--- config.mk ---
export PLATFORM = asap7
export DESIGN_NAME = midi_rx_parser_flat
export DESIGN_NICKNAME = d
export VERILOG_FILES = /design/src/rtl/midi_pkg.sv /design/src/rtl/midi_rx_parser_if.sv /design/src/rtl/midi_rx_parser_uart_rx_byte.sv /design/src/rtl/midi_rx_parser.sv /design/src/flat_wrapper.sv
export SDC_FILE = /design/constraint.sdc
export NUM_CORES = 1
export LEC_CHECK = 0
export BUFFER_PORTS_ARGS = -buffer_cell BUFx2_ASAP7_75t_R
export CORE_MARGIN = 2
export CORE_UTILIZATION = 30
export CORNER = BC
export DETAILED_ROUTE_END_ITERATION = 8
export GPL_TIMING_DRIVEN = 0
export HOLD_SLACK_MARGIN = 15.0
export PLACE_DENSITY = 0.51
export SLEW_MARGIN = 20
export SYNTH_ARGS = -nofsm -noshare
export SYNTH_HDL_FRONTEND = slang
export SYNTH_SLANG_ARGS = --single-unit
--- constraint.sdc ---
# times in ps, capacitances in fF
create_clock -name clk -period 320 [get_ports clk]
set_input_delay 16 -clock clk [delete_from_list [all_inputs] [get_ports clk]]
set_output_delay 16 -clock clk [all_outputs]
set_load 1 [all_outputs]
--- src/rtl/midi_pkg.sv ---
// Shared MIDI constants, message record and status-byte helpers for the receive path.
package midi_pkg;

  localparam logic [7:0] NOTE_OFF = 8'h80;
  localparam logic [7:0] NOTE_ON  = 8'h90;
  localparam logic [7:0] CC_MSG   = 8'hB0;
  localparam logic [7:0] PC_MSG   = 8'hC0;
  localparam logic [7:0] SYSEX    = 8'hF0;
  localparam logic [7:0] EOX      = 8'hF7;
  localparam logic [7:0] RT_MIN   = 8'hF8;
  localparam logic [7:0] TUNE_REQ = 8'hF6;

  typedef struct packed {
    logic [7:0] status;
    logic [7:0] data1;
    logic [7:0] data2;
    logic [1:0] bytes_cnt;
  } midi_msg_t;

  // Number of data bytes that follow a status; 0 means the status never carries data.
  function automatic logic [1:0] midi_data_len(input logic [7:0] status);
    logic [1:0] len;
    case (status[7:4])
      4'h8, 4'h9, 4'hA, 4'hB, 4'hE: len = 2'd2;
      4'hC, 4'hD:                   len = 2'd1;
      4'hF: begin
        case (status[3:0])
          4'h1, 4'h3: len = 2'd1;
          4'h2:       len = 2'd2;
          default:    len = 2'd0;
        endcase
      end
      default: len = 2'd0;
    endcase
    return len;
  endfunction

endpackage

--- src/rtl/midi_rx_parser_if.sv ---
// Parsed-message bus from the MIDI receiver to the assignment/save logic.
interface midi_rx_parser_if;
  logic [7:0] status_o;
  logic [7:0] data1_o;
  logic [7:0] data2_o;
  logic [1:0] bytes_cnt_o;
  logic       msg_valid_o;
  logic       frame_err_o;

  modport master (
    output status_o, data1_o, data2_o, bytes_cnt_o, msg_valid_o, frame_err_o
  );

  modport slave (
    input status_o, data1_o, data2_o, bytes_cnt_o, msg_valid_o, frame_err_o
  );
endinterface

--- src/rtl/midi_rx_parser_uart_rx_byte.sv ---
// 8N1 oversampling byte receiver with input synchroniser and break handling.
module uart_rx_byte #(
  parameter int BAUD_CNT    = 3200,
  parameter int SYNC_STAGES = 2
) (
  input  logic       clk,
  input  logic       rst,
  input  logic       rx,
  output logic [7:0] byte_o,
  output logic       byte_valid_o,
  output logic       frame_err_o
);

  localparam logic [2:0] IDLE  = 3'd0;
  localparam logic [2:0] START = 3'd1;
  localparam logic [2:0] DATA  = 3'd2;
  localparam logic [2:0] STOP  = 3'd3;
  localparam logic [2:0] BREAK = 3'd4;

  localparam logic [12:0] BIT_LAST  = 13'(BAUD_CNT - 1);
  localparam logic [12:0] HALF_LAST = 13'(BAUD_CNT / 2 - 1);

  logic [SYNC_STAGES-1:0] sync_r;
  logic                   rx_s;
  logic                   rx_prev_r;
  logic [2:0]             state_r;
  logic [12:0]            bitcnt_r;
  logic [2:0]             bitidx_r;
  logic [7:0]             shift_r;
  logic [7:0]             byte_r;
  logic                   byte_valid_r;
  logic                   frame_err_r;

  assign rx_s = sync_r[SYNC_STAGES-1];

  // Metastability synchroniser plus one-cycle history for start-edge detection.
  always_ff @(posedge clk or negedge rst) begin
    if (!rst) begin
      sync_r    <= '1;
      rx_prev_r <= 1'b1;
    end else begin
      sync_r    <= {sync_r[SYNC_STAGES-2:0], rx};
      rx_prev_r <= rx_s;
    end
  end

  // Byte framing FSM: start qualification at mid-bit, then one sample per bit period.
  always_ff @(posedge clk or negedge rst) begin
    if (!rst) begin
      state_r      <= IDLE;
      bitcnt_r     <= 13'd0;
      bitidx_r     <= 3'd0;
      shift_r      <= 8'h00;
      byte_r       <= 8'h00;
      byte_valid_r <= 1'b0;
      frame_err_r  <= 1'b0;
    end else begin
      byte_valid_r <= 1'b0;
      frame_err_r  <= 1'b0;
      case (state_r)
        IDLE: begin
          if (rx_prev_r && !rx_s) begin
            bitcnt_r <= 13'd0;
            state_r  <= START;
          end
        end
        START: begin
          if (bitcnt_r == HALF_LAST) begin
            bitcnt_r <= 13'd0;
            bitidx_r <= 3'd0;
            state_r  <= rx_s ? IDLE : DATA;
          end else begin
            bitcnt_r <= bitcnt_r + 13'd1;
          end
        end
        DATA: begin
          if (bitcnt_r == BIT_LAST) begin
            bitcnt_r <= 13'd0;
            shift_r  <= {rx_s, shift_r[7:1]};
            bitidx_r <= bitidx_r + 3'd1;
            if (bitidx_r == 3'd7) begin
              state_r <= STOP;
            end
          end else begin
            bitcnt_r <= bitcnt_r + 13'd1;
          end
        end
        STOP: begin
          if (bitcnt_r == BIT_LAST) begin
            bitcnt_r <= 13'd0;
            if (rx_s) begin
              byte_r       <= shift_r;
              byte_valid_r <= 1'b1;
              state_r      <= IDLE;
            end else begin
              frame_err_r <= 1'b1;
              state_r     <= BREAK;
            end
          end else begin
            bitcnt_r <= bitcnt_r + 13'd1;
          end
        end
        BREAK: begin
          if (rx_s) begin
            state_r <= IDLE;
          end
        end
        default: state_r <= IDLE;
      endcase
    end
  end

  assign byte_o       = byte_r;
  assign byte_valid_o = byte_valid_r;
  assign frame_err_o  = frame_err_r;

endmodule

--- src/rtl/midi_rx_parser.sv ---
// MIDI receive path: byte receiver plus message parser with running status and real-time pass-through.
module midi_rx_parser
  import midi_pkg::*;
#(
  parameter int BAUD_CNT    = 3200,
  parameter int SYNC_STAGES = 2
) (
  input  logic                    clk,
  input  logic                    rst,
  input  logic                    midi_rx,
  midi_rx_parser_if.master        msg
);

  logic [7:0] rx_byte_s;
  logic       byte_valid_s;
  logic       frame_err_s;

  uart_rx_byte #(
    .BAUD_CNT   (BAUD_CNT),
    .SYNC_STAGES(SYNC_STAGES)
  ) u_rx (
    .clk         (clk),
    .rst         (rst),
    .rx          (midi_rx),
    .byte_o      (rx_byte_s),
    .byte_valid_o(byte_valid_s),
    .frame_err_o (frame_err_s)
  );

  midi_msg_t  msg_r;
  logic       msg_valid_r;
  logic [7:0] run_status_r;
  logic [7:0] data1_r;
  logic       idx_r;
  logic       sysex_r;
  logic [1:0] len_s;

  // run_status_r only ever holds statuses that take data, so len_s==0 means "no status held".
  assign len_s = midi_data_len(run_status_r);

  // Message assembly; outputs register on the byte_valid cycle so msg_valid lands one clock later.
  always_ff @(posedge clk or negedge rst) begin
    if (!rst) begin
      msg_r        <= '0;
      msg_valid_r  <= 1'b0;
      run_status_r <= 8'h00;
      data1_r      <= 8'h00;
      idx_r        <= 1'b0;
      sysex_r      <= 1'b0;
    end else begin
      msg_valid_r <= 1'b0;
      if (byte_valid_s) begin
        if (rx_byte_s >= RT_MIN) begin
          msg_r       <= '{rx_byte_s, 8'h00, 8'h00, 2'd1};
          msg_valid_r <= 1'b1;
        end else if (rx_byte_s[7]) begin
          idx_r        <= 1'b0;
          sysex_r      <= (rx_byte_s == SYSEX);
          run_status_r <= (midi_data_len(rx_byte_s) != 2'd0) ? rx_byte_s : 8'h00;
          if (rx_byte_s == TUNE_REQ) begin
            msg_r       <= '{rx_byte_s, 8'h00, 8'h00, 2'd1};
            msg_valid_r <= 1'b1;
          end
        end else if (!sysex_r && (len_s != 2'd0)) begin
          if (!idx_r && (len_s == 2'd2)) begin
            data1_r <= rx_byte_s;
            idx_r   <= 1'b1;
          end else begin
            msg_r.status    <= run_status_r;
            msg_r.data1     <= (len_s == 2'd1) ? rx_byte_s : data1_r;
            msg_r.data2     <= (len_s == 2'd1) ? 8'h00 : rx_byte_s;
            msg_r.bytes_cnt <= len_s + 2'd1;
            msg_valid_r     <= 1'b1;
            idx_r           <= 1'b0;
            // System common messages do not establish running status.
            if (run_status_r[7:4] == 4'hF) begin
              run_status_r <= 8'h00;
            end
          end
        end
      end
    end
  end

  assign msg.status_o    = msg_r.status;
  assign msg.data1_o     = msg_r.data1;
  assign msg.data2_o     = msg_r.data2;
  assign msg.bytes_cnt_o = msg_r.bytes_cnt;
  assign msg.msg_valid_o = msg_valid_r;
  assign msg.frame_err_o = frame_err_s;

endmodule

--- src/flat_wrapper.sv ---
// flat-port wrapper written by rule: the top's interface ports become plain ports
module midi_rx_parser_flat import midi_pkg::*;
#(
  parameter int BAUD_CNT    = 3200,
  parameter int SYNC_STAGES = 2
)
  (clk, rst, midi_rx, msg_status_o, msg_data1_o, msg_data2_o, msg_bytes_cnt_o, msg_msg_valid_o, msg_frame_err_o);
  midi_rx_parser_if msg_i ();
  input  logic clk;
  input  logic rst;
  input  logic midi_rx;
  output wire logic [$bits(msg_i.status_o)-1:0] msg_status_o;
  output wire logic [$bits(msg_i.data1_o)-1:0] msg_data1_o;
  output wire logic [$bits(msg_i.data2_o)-1:0] msg_data2_o;
  output wire logic [$bits(msg_i.bytes_cnt_o)-1:0] msg_bytes_cnt_o;
  output wire logic [$bits(msg_i.msg_valid_o)-1:0] msg_msg_valid_o;
  output wire logic [$bits(msg_i.frame_err_o)-1:0] msg_frame_err_o;
  assign msg_status_o = msg_i.status_o;
  assign msg_data1_o = msg_i.data1_o;
  assign msg_data2_o = msg_i.data2_o;
  assign msg_bytes_cnt_o = msg_i.bytes_cnt_o;
  assign msg_msg_valid_o = msg_i.msg_valid_o;
  assign msg_frame_err_o = msg_i.frame_err_o;
  midi_rx_parser #(.BAUD_CNT(BAUD_CNT), .SYNC_STAGES(SYNC_STAGES)) u_core (.clk(clk), .rst(rst), .midi_rx(midi_rx), .msg(msg_i));
endmodule
--- asap7_excerpts/config.mk ---
# Excerpt of asap7/config.mk
# The design's config.mk overrides what is set with ?=.
export DONT_USE_CELLS          = *x1p*_ASAP7* *xp*_ASAP7*
export DONT_USE_CELLS          += SDF* ICG*
export MIN_ROUTING_LAYER       ?= M2
export MIN_CLK_ROUTING_LAYER   ?= M4
export MAX_ROUTING_LAYER       ?= M7
--- asap7_excerpts/tech.lef ---
# Excerpt of asap7/lef/asap7_tech_1x_201209.lef
LAYER M1
  TYPE ROUTING ;
  DIRECTION VERTICAL ;
  PITCH 0.036 ;
  WIDTH 0.018 ;
END M1
LAYER M2
  TYPE ROUTING ;
  DIRECTION HORIZONTAL ;
  WIDTH 0.018 ;
  PITCH 0.045 0.036 ;
END M2
LAYER M3
  TYPE ROUTING ;
  DIRECTION VERTICAL ;
  PITCH 0.036 ;
  WIDTH 0.018 ;
END M3
LAYER M4
  TYPE ROUTING ;
  DIRECTION HORIZONTAL ;
  PITCH 0.048 ;
  WIDTH 0.024 ;
END M4
LAYER M5
  TYPE ROUTING ;
  DIRECTION VERTICAL ;
  PITCH 0.048 ;
  WIDTH 0.024 ;
END M5
LAYER M6
  TYPE ROUTING ;
  DIRECTION HORIZONTAL ;
  PITCH 0.064 ;
  WIDTH 0.032 ;
END M6
LAYER M7
  TYPE ROUTING ;
  DIRECTION VERTICAL ;
  PITCH 0.064 ;
  WIDTH 0.032 ;
  TYPE ROUTING ;
  DIRECTION VERTICAL ;
END M7
# Excerpt of asap7/lef/asap7sc7p5t_28_R_1x_220121a.lef
SITE asap7sc7p5t
  CLASS CORE ;
  SIZE 0.054 BY 0.270 ;
END asap7sc7p5t
--- asap7_excerpts/setRC.tcl ---
# Excerpt of asap7/setRC.tcl
# Resistance in kohm and capacitance in fF, per um of wire. Final timing uses extracted values instead.
set_layer_rc -layer M2 -resistance 4.62311E-02 -capacitance 1.84542E-01
set_layer_rc -layer M3 -resistance 3.63251E-02 -capacitance 1.53955E-01
set_layer_rc -layer M4 -resistance 2.03083E-02 -capacitance 1.89434E-01
set_layer_rc -layer M5 -resistance 1.93005E-02 -capacitance 1.71593E-01
set_layer_rc -layer M6 -resistance 1.18619E-02 -capacitance 1.76146E-01
set_layer_rc -layer M7 -resistance 1.25311E-02 -capacitance 1.47030E-01
set_wire_rc -signal -resistance 3.23151E-02 -capacitance 1.73323E-01
set_wire_rc -clock -resistance 5.13971E-02 -capacitance 1.44549E-01
--- asap7_excerpts/cells.lib ---
/* An excerpt, not the whole library; the values are those that the flow read. It holds, for a
   selection of cell families, the type with the most instances after synthesis of the first run.
   Some cells of the worst setup path after layout of the first run are included. Some of that
   path's arcs have their delay table, with only the index points near the path's slews and loads.
   Of an arc's conditions, only those that set its delay on the path are kept. Further tables are
   examples, with their first few index points only. Units and nominal conditions, the same in each
   file, are given once. Everything else is left out. */
/* asap7/lib/NLDM/asap7sc7p5t_AO_RVT_FF_nldm_211120.lib.gz */
library (asap7sc7p5t_AO_RVT_FF_nldm_211120) {
  delay_model : table_lookup;
  capacitive_load_unit (1,ff);
  leakage_power_unit : "1pW";
  time_unit : "1ps";
  voltage_unit : "1V";
  nom_temperature : 0;
  nom_voltage : 0.77;
  operating_conditions (PVT_0P77V_0C) {
    process : 1;
    temperature : 0;
    voltage : 0.77;
  }
  lu_table_template (delay_template_7x7_x1) {
    variable_1 : input_net_transition;
    variable_2 : total_output_net_capacitance;
  }
  cell (AO21x1_ASAP7_75t_R) {
    area : 0.08748;
    leakage_power () {
      value : 82.0151;
    }
    pin (Y) {
      direction : output;
      function : "(A1 * A2) + (B)";
      max_capacitance : 46.08;
    }
    pin (A1) {
      direction : input;
      capacitance : 0.620008;
    }
    pin (A2) {
      direction : input;
      capacitance : 0.634173;
    }
    pin (B) {
      direction : input;
      capacitance : 0.634463;
    }
  }
  cell (AO221x1_ASAP7_75t_R) {
    area : 0.1458;
    pin (Y) {
      direction : output;
      function : "(A1 * A2) + (B1 * B2) + (C)";
      max_capacitance : 46.08;
      timing () {
        related_pin : "C";
        timing_sense : positive_unate;
        timing_type : combinational;
        when : "(A1 * !A2 * B1 * !B2)";
        cell_fall (delay_template_7x7_x1) {
          index_1 ("5, 10");
          index_2 ("1.44, 2.88, 5.76");
          values ( \
            "23.5442, 27.8095, 35.2134", \
            "24.6781, 28.9409, 36.3468" \
          );
        }
      }
    }
    pin (A1) {
      direction : input;
      capacitance : 0.524398;
    }
    pin (A2) {
      direction : input;
      capacitance : 0.490212;
    }
    pin (B1) {
      direction : input;
      capacitance : 0.570435;
    }
    pin (B2) {
      direction : input;
      capacitance : 0.537586;
    }
    pin (C) {
      direction : input;
      capacitance : 0.534412;
    }
  }
}
/* asap7/lib/NLDM/asap7sc7p5t_INVBUF_RVT_FF_nldm_220122.lib.gz */
library (asap7sc7p5t_INVBUF_RVT_FF_nldm_211120) {
  lu_table_template (delay_template_7x7_x1) {
    variable_1 : input_net_transition;
    variable_2 : total_output_net_capacitance;
  }
  cell (INVx1_ASAP7_75t_R) {
    area : 0.04374;
    leakage_power () {
      value : 32.6162;
    }
    pin (Y) {
      direction : output;
      function : "!A";
      max_capacitance : 46.08;
    }
    pin (A) {
      direction : input;
      capacitance : 0.683716;
    }
  }
  cell (INVx2_ASAP7_75t_R) {
    area : 0.05832;
    pin (Y) {
      direction : output;
      function : "!A";
      max_capacitance : 92.16;
      timing () {
        related_pin : "A";
        timing_sense : negative_unate;
        timing_type : combinational;
        cell_rise (delay_template_7x7_x1) {
          index_1 ("20, 40, 80");
          index_2 ("2.88, 5.76, 11.52");
          values ( \
            "11.2629, 15.8389, 23.4689", \
            "14.9511, 21.1601, 30.3434", \
            "20.1642, 28.4331, 40.8575" \
          );
        }
      }
    }
    pin (A) {
      direction : input;
      capacitance : 1.32045;
    }
  }
}
/* asap7/lib/NLDM/asap7sc7p5t_OA_RVT_FF_nldm_211120.lib.gz */
library (asap7sc7p5t_OA_RVT_FF_nldm_211120) {
  lu_table_template (delay_template_7x7_x1) {
    variable_1 : input_net_transition;
    variable_2 : total_output_net_capacitance;
  }
  cell (OA21x2_ASAP7_75t_R) {
    area : 0.10206;
    pin (Y) {
      direction : output;
      function : "(A1 * B) + (A2 * B)";
      max_capacitance : 92.16;
      timing () {
        related_pin : "A2";
        timing_sense : positive_unate;
        timing_type : combinational;
        cell_rise (delay_template_7x7_x1) {
          index_1 ("10, 20, 40");
          index_2 ("1.44, 2.88");
          values ( \
            "16.5926, 19.1316", \
            "19.3188, 21.8512", \
            "23.0486, 25.6471" \
          );
        }
      }
    }
    pin (A1) {
      direction : input;
      capacitance : 0.618357;
    }
    pin (A2) {
      direction : input;
      capacitance : 0.64849;
    }
    pin (B) {
      direction : input;
      capacitance : 0.636321;
    }
  }
}
/* asap7/lib/NLDM/asap7sc7p5t_SIMPLE_RVT_FF_nldm_211120.lib.gz */
library (asap7sc7p5t_SIMPLE_RVT_FF_nldm_250407) {
  lu_table_template (delay_template_7x7) {
    variable_1 : input_net_transition;
    variable_2 : total_output_net_capacitance;
  }
  power_lut_template (power_template_7x7) {
    variable_1 : input_transition_time;
    variable_2 : total_output_net_capacitance;
  }
  cell (AND2x2_ASAP7_75t_R) {
    area : 0.08748;
    cell_leakage_power : 91.3895;
    leakage_power () {
      value : 91.3895;
    }
    pin (Y) {
      direction : output;
      function : "(A * B)";
      max_capacitance : 92.16;
      internal_power () {
        related_pin : "B";
        rise_power (power_template_7x7) {
          index_1 ("5, 10");
          index_2 ("1.44, 2.88, 5.76");
          values ( \
            "0.577474, 0.596758, 0.615319", \
            "0.568742, 0.585598, 0.606037" \
          );
        }
      }
    }
    pin (A) {
      direction : input;
      capacitance : 0.565527;
    }
    pin (B) {
      direction : input;
      capacitance : 0.577011;
    }
  }
  cell (NAND2x1_ASAP7_75t_R) {
    area : 0.08748;
    cell_leakage_power : 73.0228;
    leakage_power () {
      value : 73.0228;
    }
    pin (Y) {
      direction : output;
      function : "(!A) + (!B)";
      max_capacitance : 46.08;
    }
    pin (A) {
      direction : input;
      capacitance : 1.07898;
    }
    pin (B) {
      direction : input;
      capacitance : 1.08055;
    }
  }
  cell (OR2x2_ASAP7_75t_R) {
    area : 0.08748;
    pin (Y) {
      direction : output;
      function : "(A) + (B)";
      max_capacitance : 92.16;
      timing () {
        related_pin : "B";
        timing_sense : positive_unate;
        timing_type : combinational;
        cell_fall (delay_template_7x7) {
          index_1 ("20, 40");
          index_2 ("1.44, 2.88");
          values ( \
            "20.7449, 23.1828", \
            "25.3558, 27.8826" \
          );
        }
      }
    }
    pin (A) {
      direction : input;
      capacitance : 0.574119;
    }
    pin (B) {
      direction : input;
      capacitance : 0.572042;
    }
  }
}
/* asap7/lib/NLDM/asap7sc7p5t_SEQ_RVT_FF_nldm_220123.lib */
library (asap7sc7p5t_SEQ_RVT_FF_nldm_220123) {
  lu_table_template (delay_template_7x7) {
    variable_1 : input_net_transition;
    variable_2 : total_output_net_capacitance;
  }
  power_lut_template (passive_power_template_7x1) {
    variable_1 : input_transition_time;
  }
  cell (DFFASRHQNx1_ASAP7_75t_R) {
    area : 0.37908;
    leakage_power () {
      value : 190.671;
    }
    pin (QN) {
      direction : output;
      function : "IQN";
      max_capacitance : 46.08;
      timing () {
        related_pin : "CLK";
        timing_sense : non_unate;
        timing_type : rising_edge;
        cell_fall (delay_template_7x7) {
          index_1 ("10, 20");
          index_2 ("2.88, 5.76, 11.52");
          values ( \
            "48.2945, 57.9249, 73.4601", \
            "51.0991, 60.73, 76.2625" \
          );
        }
      }
    }
    pin (CLK) {
      direction : input;
      capacitance : 0.503152;
      internal_power () {
        when : "(!D * !RESETN * !SETN * !QN)";
        rise_power (passive_power_template_7x1) {
          index_1 ("5, 10");
          values ( \
            "0.3345, 0.32966" \
          );
        }
      }
    }
    pin (D) {
      direction : input;
      capacitance : 0.623429;
    }
    pin (RESETN) {
      direction : input;
      capacitance : 0.802909;
    }
    pin (SETN) {
      direction : input;
      capacitance : 1.16446;
    }
    ff (IQN,IQNN) {
      clear : "!SETN";
      clocked_on : "CLK";
      next_state : "!D";
      preset : "!RESETN";
    }
  }
}
Use of the excerpt's cells after synthesis of the first run
{"cell_type": "DFFASRHQNx1", "count": 82, "total_area_um2": 31.085}
{"cell_type": "INVx1", "count": 55, "total_area_um2": 2.406}
{"cell_type": "AND2x2", "count": 42, "total_area_um2": 3.674}
{"cell_type": "NAND2x1", "count": 30, "total_area_um2": 2.624}
{"cell_type": "AO21x1", "count": 26, "total_area_um2": 2.274}
{"cell_type": "OA21x2", "count": 16, "total_area_um2": 1.633}
{"cell_type": "OR2x2", "count": 7, "total_area_um2": 0.612}
{"cell_type": "AO221x1", "count": 2, "total_area_um2": 0.292}
{"cell_type": "INVx2", "count": 1, "total_area_um2": 0.058}
{"cell_type": "types not in the excerpt (29)", "count": 146, "total_area_um2": 16.111}
{"cell_type": "total", "count": 407, "total_area_um2": 60.769}

Slew, load and delay along the final worst setup path of the first run
Extracted parasitics: loads include the wires, and delays are computed at the effective capacitance, not at the whole load.
{"block": "layout_path_start", "kind": "register -> register", "launch_clk_at_ps": 48.4}
{"cell_type": "DFFASRHQNx1", "arc": "CLK to QN", "edge_in_out": "rise to fall", "wire_delay_in_ps": 0.0, "input_slew_ps": 19.7, "fanout": 6, "load_cap_fF": 6.41, "arc_delay_ps": 62.0, "t_out_ps": 110.4}
{"cell_type": "OR3x1", "arc": "A to Y", "edge_in_out": "fall to fall", "wire_delay_in_ps": 0.7, "input_slew_ps": 45.2, "fanout": 4, "load_cap_fF": 3.66, "arc_delay_ps": 36.3, "t_out_ps": 147.4}
{"cell_type": "OR2x2", "arc": "B to Y", "edge_in_out": "fall to fall", "wire_delay_in_ps": 0.3, "input_slew_ps": 24.4, "fanout": 1, "load_cap_fF": 0.71, "arc_delay_ps": 20.5, "t_out_ps": 168.3}
{"cell_type": "OA22x2", "arc": "B2 to Y", "edge_in_out": "fall to fall", "wire_delay_in_ps": 0.1, "input_slew_ps": 6.6, "fanout": 2, "load_cap_fF": 1.55, "arc_delay_ps": 19.4, "t_out_ps": 187.7}
{"cell_type": "AO221x1", "arc": "C to Y", "edge_in_out": "fall to fall", "wire_delay_in_ps": 0.2, "input_slew_ps": 9.3, "fanout": 4, "load_cap_fF": 4.40, "arc_delay_ps": 32.1, "t_out_ps": 220.0}
{"cell_type": "INVx2", "arc": "A to Y", "edge_in_out": "fall to rise", "wire_delay_in_ps": 1.2, "input_slew_ps": 28.5, "fanout": 7, "load_cap_fF": 5.66, "arc_delay_ps": 17.4, "t_out_ps": 238.6}
{"cell_type": "BUFx4f", "arc": "A to Y", "edge_in_out": "rise to rise", "wire_delay_in_ps": 1.2, "input_slew_ps": 24.0, "fanout": 10, "load_cap_fF": 10.55, "arc_delay_ps": 22.4, "t_out_ps": 262.1}
{"cell_type": "OA21x2", "arc": "A2 to Y", "edge_in_out": "rise to rise", "wire_delay_in_ps": 1.6, "input_slew_ps": 20.8, "fanout": 1, "load_cap_fF": 0.70, "arc_delay_ps": 18.2, "t_out_ps": 281.9}
{"block": "layout_capture", "arrival_time_ps": 282.0, "required_time_ps": 355.8, "slack_ps": 73.8}

==> results of run 1 <==
## critical path: cells and delay by family (launching register included)
family / cells / cell delay [ps]
compound gates: 3 / 70
flops: 1 / 62
buf+inv: 2 / 40
simple gates: 2 / 57
## power groups by stage
| stage | registers, mW | logic (mW) | clock network [mW] |
|---|---|---|---|
| after floorplan | 0.270 | 0.0742 | 0 |
| after global placement | 0.272 | 0.0866 | 0 |
| after detailed placement | 0.272 | 0.0924 | 0 |
| after CTS | 0.265 | 0.0950 | 0.252 |
| after global routing | 0.266 | 0.101 | 0.262 |
| final | 0.265 | 0.0954 | 0.246 |
## through the flow
stage	power (mW)	instances	worst slack [ps]	cell area [sq um]
4_1_cts	0.612	650	72.7	72.8
3_3_place_gp	0.359	621	77.3	69.4
3_5_place_dp	0.365	624	76.7	70.4
2_1_floorplan	0.344	489	95.9	64.4
6_report	0.606	650	73.8	72.8
5_1_grt	0.629	650	63.7	72.8
## state kept, by name (all words and copies together), names as in the netlist
| signal | flops |
|---|---|
| u_core.u_rx.bitcnt_r | 13 |
| u_core.msg.status_o | 8 |
| u_core.run_status_r | 8 |
| u_core.u_rx.byte_o | 8 |
| u_core.u_rx.shift_r | 8 |
| u_core.data1_r | 7 |
| u_core.msg.data1_o | 7 |
| u_core.msg.data2_o | 7 |
| u_core.u_rx.bitidx_r | 3 |
| u_core.u_rx.state_r | 3 |
| u_core.msg.bytes_cnt_o | 2 |
| u_core.u_rx.sync_r | 2 |
| u_core.idx_r | 1 |
| u_core.msg.msg_valid_o | 1 |
| u_core.sysex_r | 1 |
| u_core.u_rx.byte_valid_o | 1 |
| u_core.u_rx.frame_err_o | 1 |
| u_core.u_rx.rx_prev_r | 1 |
## layer usage
| metal | share of wire [%] | global-route usage, % | vias up |
|---|---|---|---|
| M1 | - | - | 1544 |
| M2 | 44 | 10.1 | 2268 |
| M3 | 48 | 8.17 | 105 |
| M4 | 5.3 | 1.50 | 20 |
| M5 | 2.3 | 1.30 | 0 |
| M6 | 0 | 0 | 0 |
| M7 | 0 | 0 | - |
## cell families (layout without fill, tap and decap cells)
| logic type | Yosys count | after routing | share of synthesized area (%) |
|---|---|---|---|
| buffers and inverters | 74 | 131 | 6.43 |
| XOR/XNOR | 3 | 3 | 0.816 |
| AO/OA/AOI/OAI | 104 | 104 | 19.6 |
| other | 2 | 84 | 0.144 |
| flip-flops | 82 | 82 | 51.2 |
| AND/OR/NAND/NOR | 142 | 142 | 21.8 |
## area by class of cell
| class | instances | area [sq um] |
|---|---|---|
| tap | 104 | 3.03 |
| tie | 84 | 3.67 |
| inverter | 56 | 2.46 |
| clock buffer | 11 | 1.22 |
| fill | 989 | 126 |
| buffer | 18 | 1.44 |
| multi-input combinational | 249 | 25.7 |
| timing repair buffer | 41 | 3.73 |
| clock inverter | 5 | 0.452 |
| sequential | 82 | 31.1 |
## final timing paths
| kind | endpoint | slack (ps) | cells after the start |
|---|---|---|---|
| max | u_core.msg.bytes_cnt_o[0] | 74 | 7 |
| min | u_core.msg.data2_o[1] | 21 | 6 |
| max reg2reg | u_core.msg.bytes_cnt_o[0] | 74 | 7 |
| min reg2reg | u_core.u_rx.sync_r[1] | 31 | 1 |
| max in group asynchronous | u_core.u_rx.sync_r[0] | 192 | 9 |
| min in group clk | u_core.u_rx.sync_r[0] | 24 | 6 |
## cells in the final DEF (no fill, tap or decap), types with 3 or more instances in the layout
cell type	synthesis	routed
TIEHIx1	1	82
NAND2x1	30	30
OAI21x1	15	15
INVx5	0	3
OR2x2	7	7
OR5x1	3	3
AOI21x1	16	16
AND2x2	42	42
INVx1	55	55
BUFx3	3	3
BUFx16f	0	3
NOR2x1	7	7
BUFx2	13	52
AND3x1	13	13
NAND3x1	3	3
OR4x1	5	5
OR3x1	21	21
DFFASRHQNx1	82	82
OA211x2	10	10
OA21x2	16	16
BUFx4	0	9
OAI22x1	8	8
AND4x1	4	4
AOI211x1	7	7
AO21x1	26	26
==> results.md, run 1 <==
- The class of the worst hold path is in -> async.
- Cells with a size suffix above 1 make up 29.3% of the layout.
- The top cell type by area accounts for 51.2% of the synthesized area.
- After synthesis, the cell types taking the most area are DFFASRHQNx1 51%, AND2x2 6.0%, NAND2x1 4.3%.
- The slew at the pin with the worst max-slew slack is 83.0 ps.
- After detailed routing, the average wire length per cell comes to 1.73 um.
- The share of the clock period used by the worst path after layout is 76.9%.
- At the end of routability-driven placement, the weighted congestion stood at 0.507.
- The source of the worst register-to-register timing path is u_core.u_rx.byte_o[4].
- The insertion delay to the later sink of the worst-skew pair is 49 ps.
- The number of failing hold endpoints at the final stage is 0.
- The run finished with clean final reports.
- In the detailed route, the total length drawn on M4 is 60 um.
- After detailed routing, the total wire length is 1.13 mm.
- The CTS tree is done.
- The mean post-synth cell area is 0.149 sq um.
- The core region is 199 sq um.
- Setup repair after global routing left no endpoint under its margin.
- The clock passes through at most 2 buffers.
- The count of antenna-violating nets left after detailed routing is 0.
- Across the routed clock network, the largest skew measured is 3.44 ps.
- The first global-routing pass estimated 1.84 mm of wire.
- The switching portion of total power is 34.4%.
- The sequential fraction of design power is 43.8%.
- Sorting the synthesized cells by how often they occur yields 82 x DFFASRHQNx1, 55 x INVx1, 42 x AND2x2.
- Max-cap violations in this run came to 0.
- Buffers inserted to repair hold after CTS numbered 10.
- The start point of the critical path is u_core.u_rx.byte_o[4].
- The count of pins on the block boundary is 31.
- The floorplan step set the die width to 18.2 um.
- The portion of the post-synthesis area used by sequential elements is 51.2%.
- In the synthesized netlist the async set-or-reset flop fraction comes to 100%.
- For this run, the detailed router's first-pass iteration total came to 2.
- The netlist uses 38 different library cells.
- The total overflow reported by the global router is 0.
- For this run, design rule violations remaining after detail routing come to 0.
- The maximum number of pins on one net before global-route repair is 29.
- Walking the worst path, the cells encountered are OR3x1 > OR2x2 > OA22x2 > AO221x1 > INVx2 > BUFx4f > OA21x2.
- The critical path's slowest cell is DFFASRHQNx1.
- The die is 18.2 um tall.
- For this design the static power due to leakage is 35.7 nW.
- Summed over all nets, wire length on M3 after detailed routing comes to 544 um.
- The via density per instance is 6.06.
- The core utilization of the finished layout is 36.6%.
- The CTS clock-pin slew for the worst setup and hold paths is 20 ps.
- After synthesis the netlist holds a flip-flop and latch count of 82.
- In this run the power spent charging and discharging nets is 209 uW.
- By startpoint and endpoint, the worst setup path is classified as reg -> reg.
- DFFASRHQNx1 takes more of the synthesized area than any other cell.
- The number of cells upsized or downsized after cts is 0.
- The number of clock buffers added by TritonCTS is 9.
- The total number of placement rows is 52.
- The number of nets in the finished design is 544.
- The most common flop cell mapped by yosys is DFFASRHQNx1.
- In this run the cell area of the synthesized design comes to 60.8 sq um.
- After detailed routing, the wire length on M2 is 493 um.
- The setup total negative slack is 0 ps.
- STA classifies the critical path startpoint as a register.
- The gate count of the mapped netlist is 407.
- In this run the worst path has a maximum fanout of 10.
- The count of final max-slew check failures was 0.
- VDD sags by at most 0.00262 V.
- The kind of end point of the critical path is a register.
- The H-tree was split into 3 levels.
- The number of setup buffers added after CTS is 0.
- The highest clock rate is 4060 MHz.
- The antenna diode instance count is 0.
- The worst hold slack is 20.9 ps.
- The count of buffers from port buffering is 28.
- The share of total power dissipated in the clock network is 40.5%.
- The HPWL after detailed placement is 852 um.
- Cell internal power was estimated by the tool at 398 uW.
- Setup violations remaining at the end of the flow were counted as 0.
- The initial cell density of the core is 30.6%.
- The clock net sink count is 82.
- Across every metal layer, demand over resource in global routing totals 4.29%.
- On the worst path, the slowest cell contributes a delay of 62 ps.
- The power density over cell area is 8330 nW/um^2.
- The signed area change from the synthesized netlist to the final layout is 19.8%.
- The Yosys warning count is 1.
- The portion of total power attributed to combinational logic is 15.7%.
- The clock tree root driver cell is BUFx4.
- The starting DRC count in detailed routing is 93.
- The total die area is 332 sq um.
- The critical path required time is 356 ps.
- The routed via count is 3937.
- The number of global-route vias before repair was 3628.
- Headroom to the max-slew limit came out at 74.1%.
- The most frequent cell after synthesis is DFFASRHQNx1.
- Data arrives at the worst endpoint at 282 ps.
- The final critical delay including setup and external delays is 246 ps.
Power figures use the tool's default switching activity.
==> inputs of run 2 (changes only) <==
clock period = 230 ps   (was 320 ps; I/O delays follow)
==> results.md, run 2 (synthesized netlist as in run 1, its figures left out) <==
- The initial cell density of the core is 30.6%.
- TritonCTS built the clock tree.
- The register with the most flip-flops in the layout has 13 of them.
- The data arrival time of the critical path is 262 ps.
- The worst clock skew is 3.43 ps.
- The kind of end point of the critical path is a register.
- For the pin with the worst max-slew slack, the measured transition is 82.6 ps.
- The critical path is of the reg -> reg type.
- After detailed routing, the average wire length per cell comes to 1.71 um.
- The routed design has 1.15 mm of wire.
- For this run, the post-layout net count is 566.
- Data on the critical path is required at its endpoint by 266 ps.
- Once placement completed, the tool counted placed cells totaling 624.
- The number of failing hold endpoints at the final stage is 0.
- The final critical delay including setup and external delays is 226 ps.
- The placed wire-length estimate after detailed placement is 852 um.
- The die is 18.2 um tall.
- The count of pins on the block boundary is 31.
- Setup repair after global routing could not meet its margin everywhere.
- The number of global-route vias before repair is 3705.
- Entering global routing, the biggest net connects 29 pins.
- Across the run, the number of max-cap violations was 0.
- For this block, the via count after detailed routing is 4000.
- The first routing iteration left 89 violations.
- In the finished design, the share of the clock period the worst path needs comes to 98.2%.
- Measured against its own limit, the worst slew margin works out to 74.2%.
- Leaving out fill and tap cells, the most frequent cells in the layout are 82 x DFFASRHQNx1, 82 x TIEHIx1, 55 x INVx1.
- The worst slack at placement is -13.3 ps.
- The H-tree generated during clock tree synthesis spans 3 levels.
- The total overflow left after global routing is 0.
- From synthesis to final layout, the design area changed by 22.9%.
- The insertion delay to the later sink of the worst-skew pair is 49 ps.
- The number of remaining DRC errors is 0.
- The overall routing resource usage is 4.36%.
- The register with the most flip-flops in the final layout is u_core.u_rx.bitcnt_r.
- The antenna diode instance count is 0.
- The total number of placement rows is 52.
- The die width is 18.2 um.
- The run finished with clean final reports.
- In this run the tool buffered the top-level ports with 28 buffer cells.
- In the final layout, the multi-input gates occupy 25.7 sq um.
- The clock net sink count is 82.
- The CTS clock-pin slew for the worst setup and hold paths is 20 ps.
- After the flow finishes, the layout carries non-filler instances totaling 672.
- The layout filler cell count is 1001.
- Derived from the worst setup path, the maximum achievable clock frequency is 4430 MHz.
- The core box area is 199 sq um.
- The class of the worst hold path is in -> reg.
- The clock tree root driver cell is BUFx4.
- The area taken by flip-flops and latches is 31.1 sq um.
- The first-pass GRT wire length is 1.87 mm.
- Routability-driven placement finished with a final weighted congestion of 0.507.
- The fraction of final layout cells sized beyond drive strength 1 is 32.2%.
- The worst-case IR drop observed on VDD is 0.00365 V.
- The die covers 332 sq um.
- The final count of negative-setup-slack endpoints is 0.
- The leakage power figure is 38.6 nW.
- The count of antenna-violating nets left after detailed routing is 0.
- The buffer depth of the longest clock path is 2.
- The pre-antenna-repair detailed-routing pass consisted of 2 iterations.
- The final setup slack of the worst path is 4.12 ps.
- Buffers inserted during clock tree synthesis total 9.
- Dividing total power by cell area gives a power density of 11500 nW/um^2.
- Of all nets on the critical path, the largest fanout is 6.
- The count of final max-slew check failures is 0.
- The worst setup path is launched from a register.
- In the routed layout, each cell is associated on average with a via count of 5.95.
[run 2: worst paths after layout]
check	slack, ps	cells after the start	end	startpoint
setup / recovery	4	6	u_core.u_rx.bitcnt_r[11]	u_core.u_rx.state_r[0]
hold reg to reg	31	1	u_core.u_rx.sync_r[1]	u_core.u_rx.sync_r[0]
setup reg to reg	4	6	u_core.u_rx.bitcnt_r[11]	u_core.u_rx.state_r[0]
hold / removal	19	6	u_core.u_rx.sync_r[0]	midi_rx
min in group asynchronous	23	7	u_core.data1_r[4]	rst
max in group asynchronous	105	10	u_core.u_rx.sync_r[0]	rst
[run 2: timing repair]
action,in CTS,in global routing
resized for setup,0,1
hold buffers,12,0
hold endpoints to repair,61,0
pin swaps,1,6
setup buffers,11,9
endpoints found under the setup margin,32,29
[run 2: through the flow]
step	cell area, sq um	util (%)	setup TNS (ps)	power (mW)	hold slack, ps
finish	74.7	37.6	0	0.860	19.5
global route	74.7	37.6	-0.690	0.890	17.1
CTS	73.9	37.2	0	0.858	17.3
detailed placement	70.4	35.4	-170	0.507	12.7
global placement	69.4	35.0	-152	0.499	12.6
floorplan	64.4	-	0	0.479	-14.3
[run 2: area by class of cell]
cell class | instances | share of cell area [%]
Clock buffer | 11 | 1.64
Clock inverter | 5 | 0.605
Tie cell | 84 | 4.92
Tap cell | 104 | 4.06
Buffer | 18 | 1.93
Multi-Input combinational cell | 249 | 34.4
Timing Repair Buffer | 63 | 7.53
Inverter | 56 | 3.30
Sequential cell | 82 | 41.6
[run 2: power breakdown]
group / switching (mW) / total, mW / leakage, nW / internal (mW)
sequential: 0.0205 / 0.365 / 8.31 / 0.345
combinational: 0.0751 / 0.152 / 29.0 / 0.0767
clock: 0.200 / 0.343 / 1.30 / 0.143
[run 2: routing by layer]
metal	GRT usage, %	wire length [um]
M3	8.60	564
M6	0	0
M5	1.30	25
M2	9.97	501
M4	1.46	59
M7	0	0
[run 2: critical path, cell delays in order, from the launching register on]
cell and delay (ps):
DFFASRHQNx1 59, NAND2x1 25, AOI21x1 17, OR5x1 46, OR3x2 33, OAI21x1 10
AND3x2 21
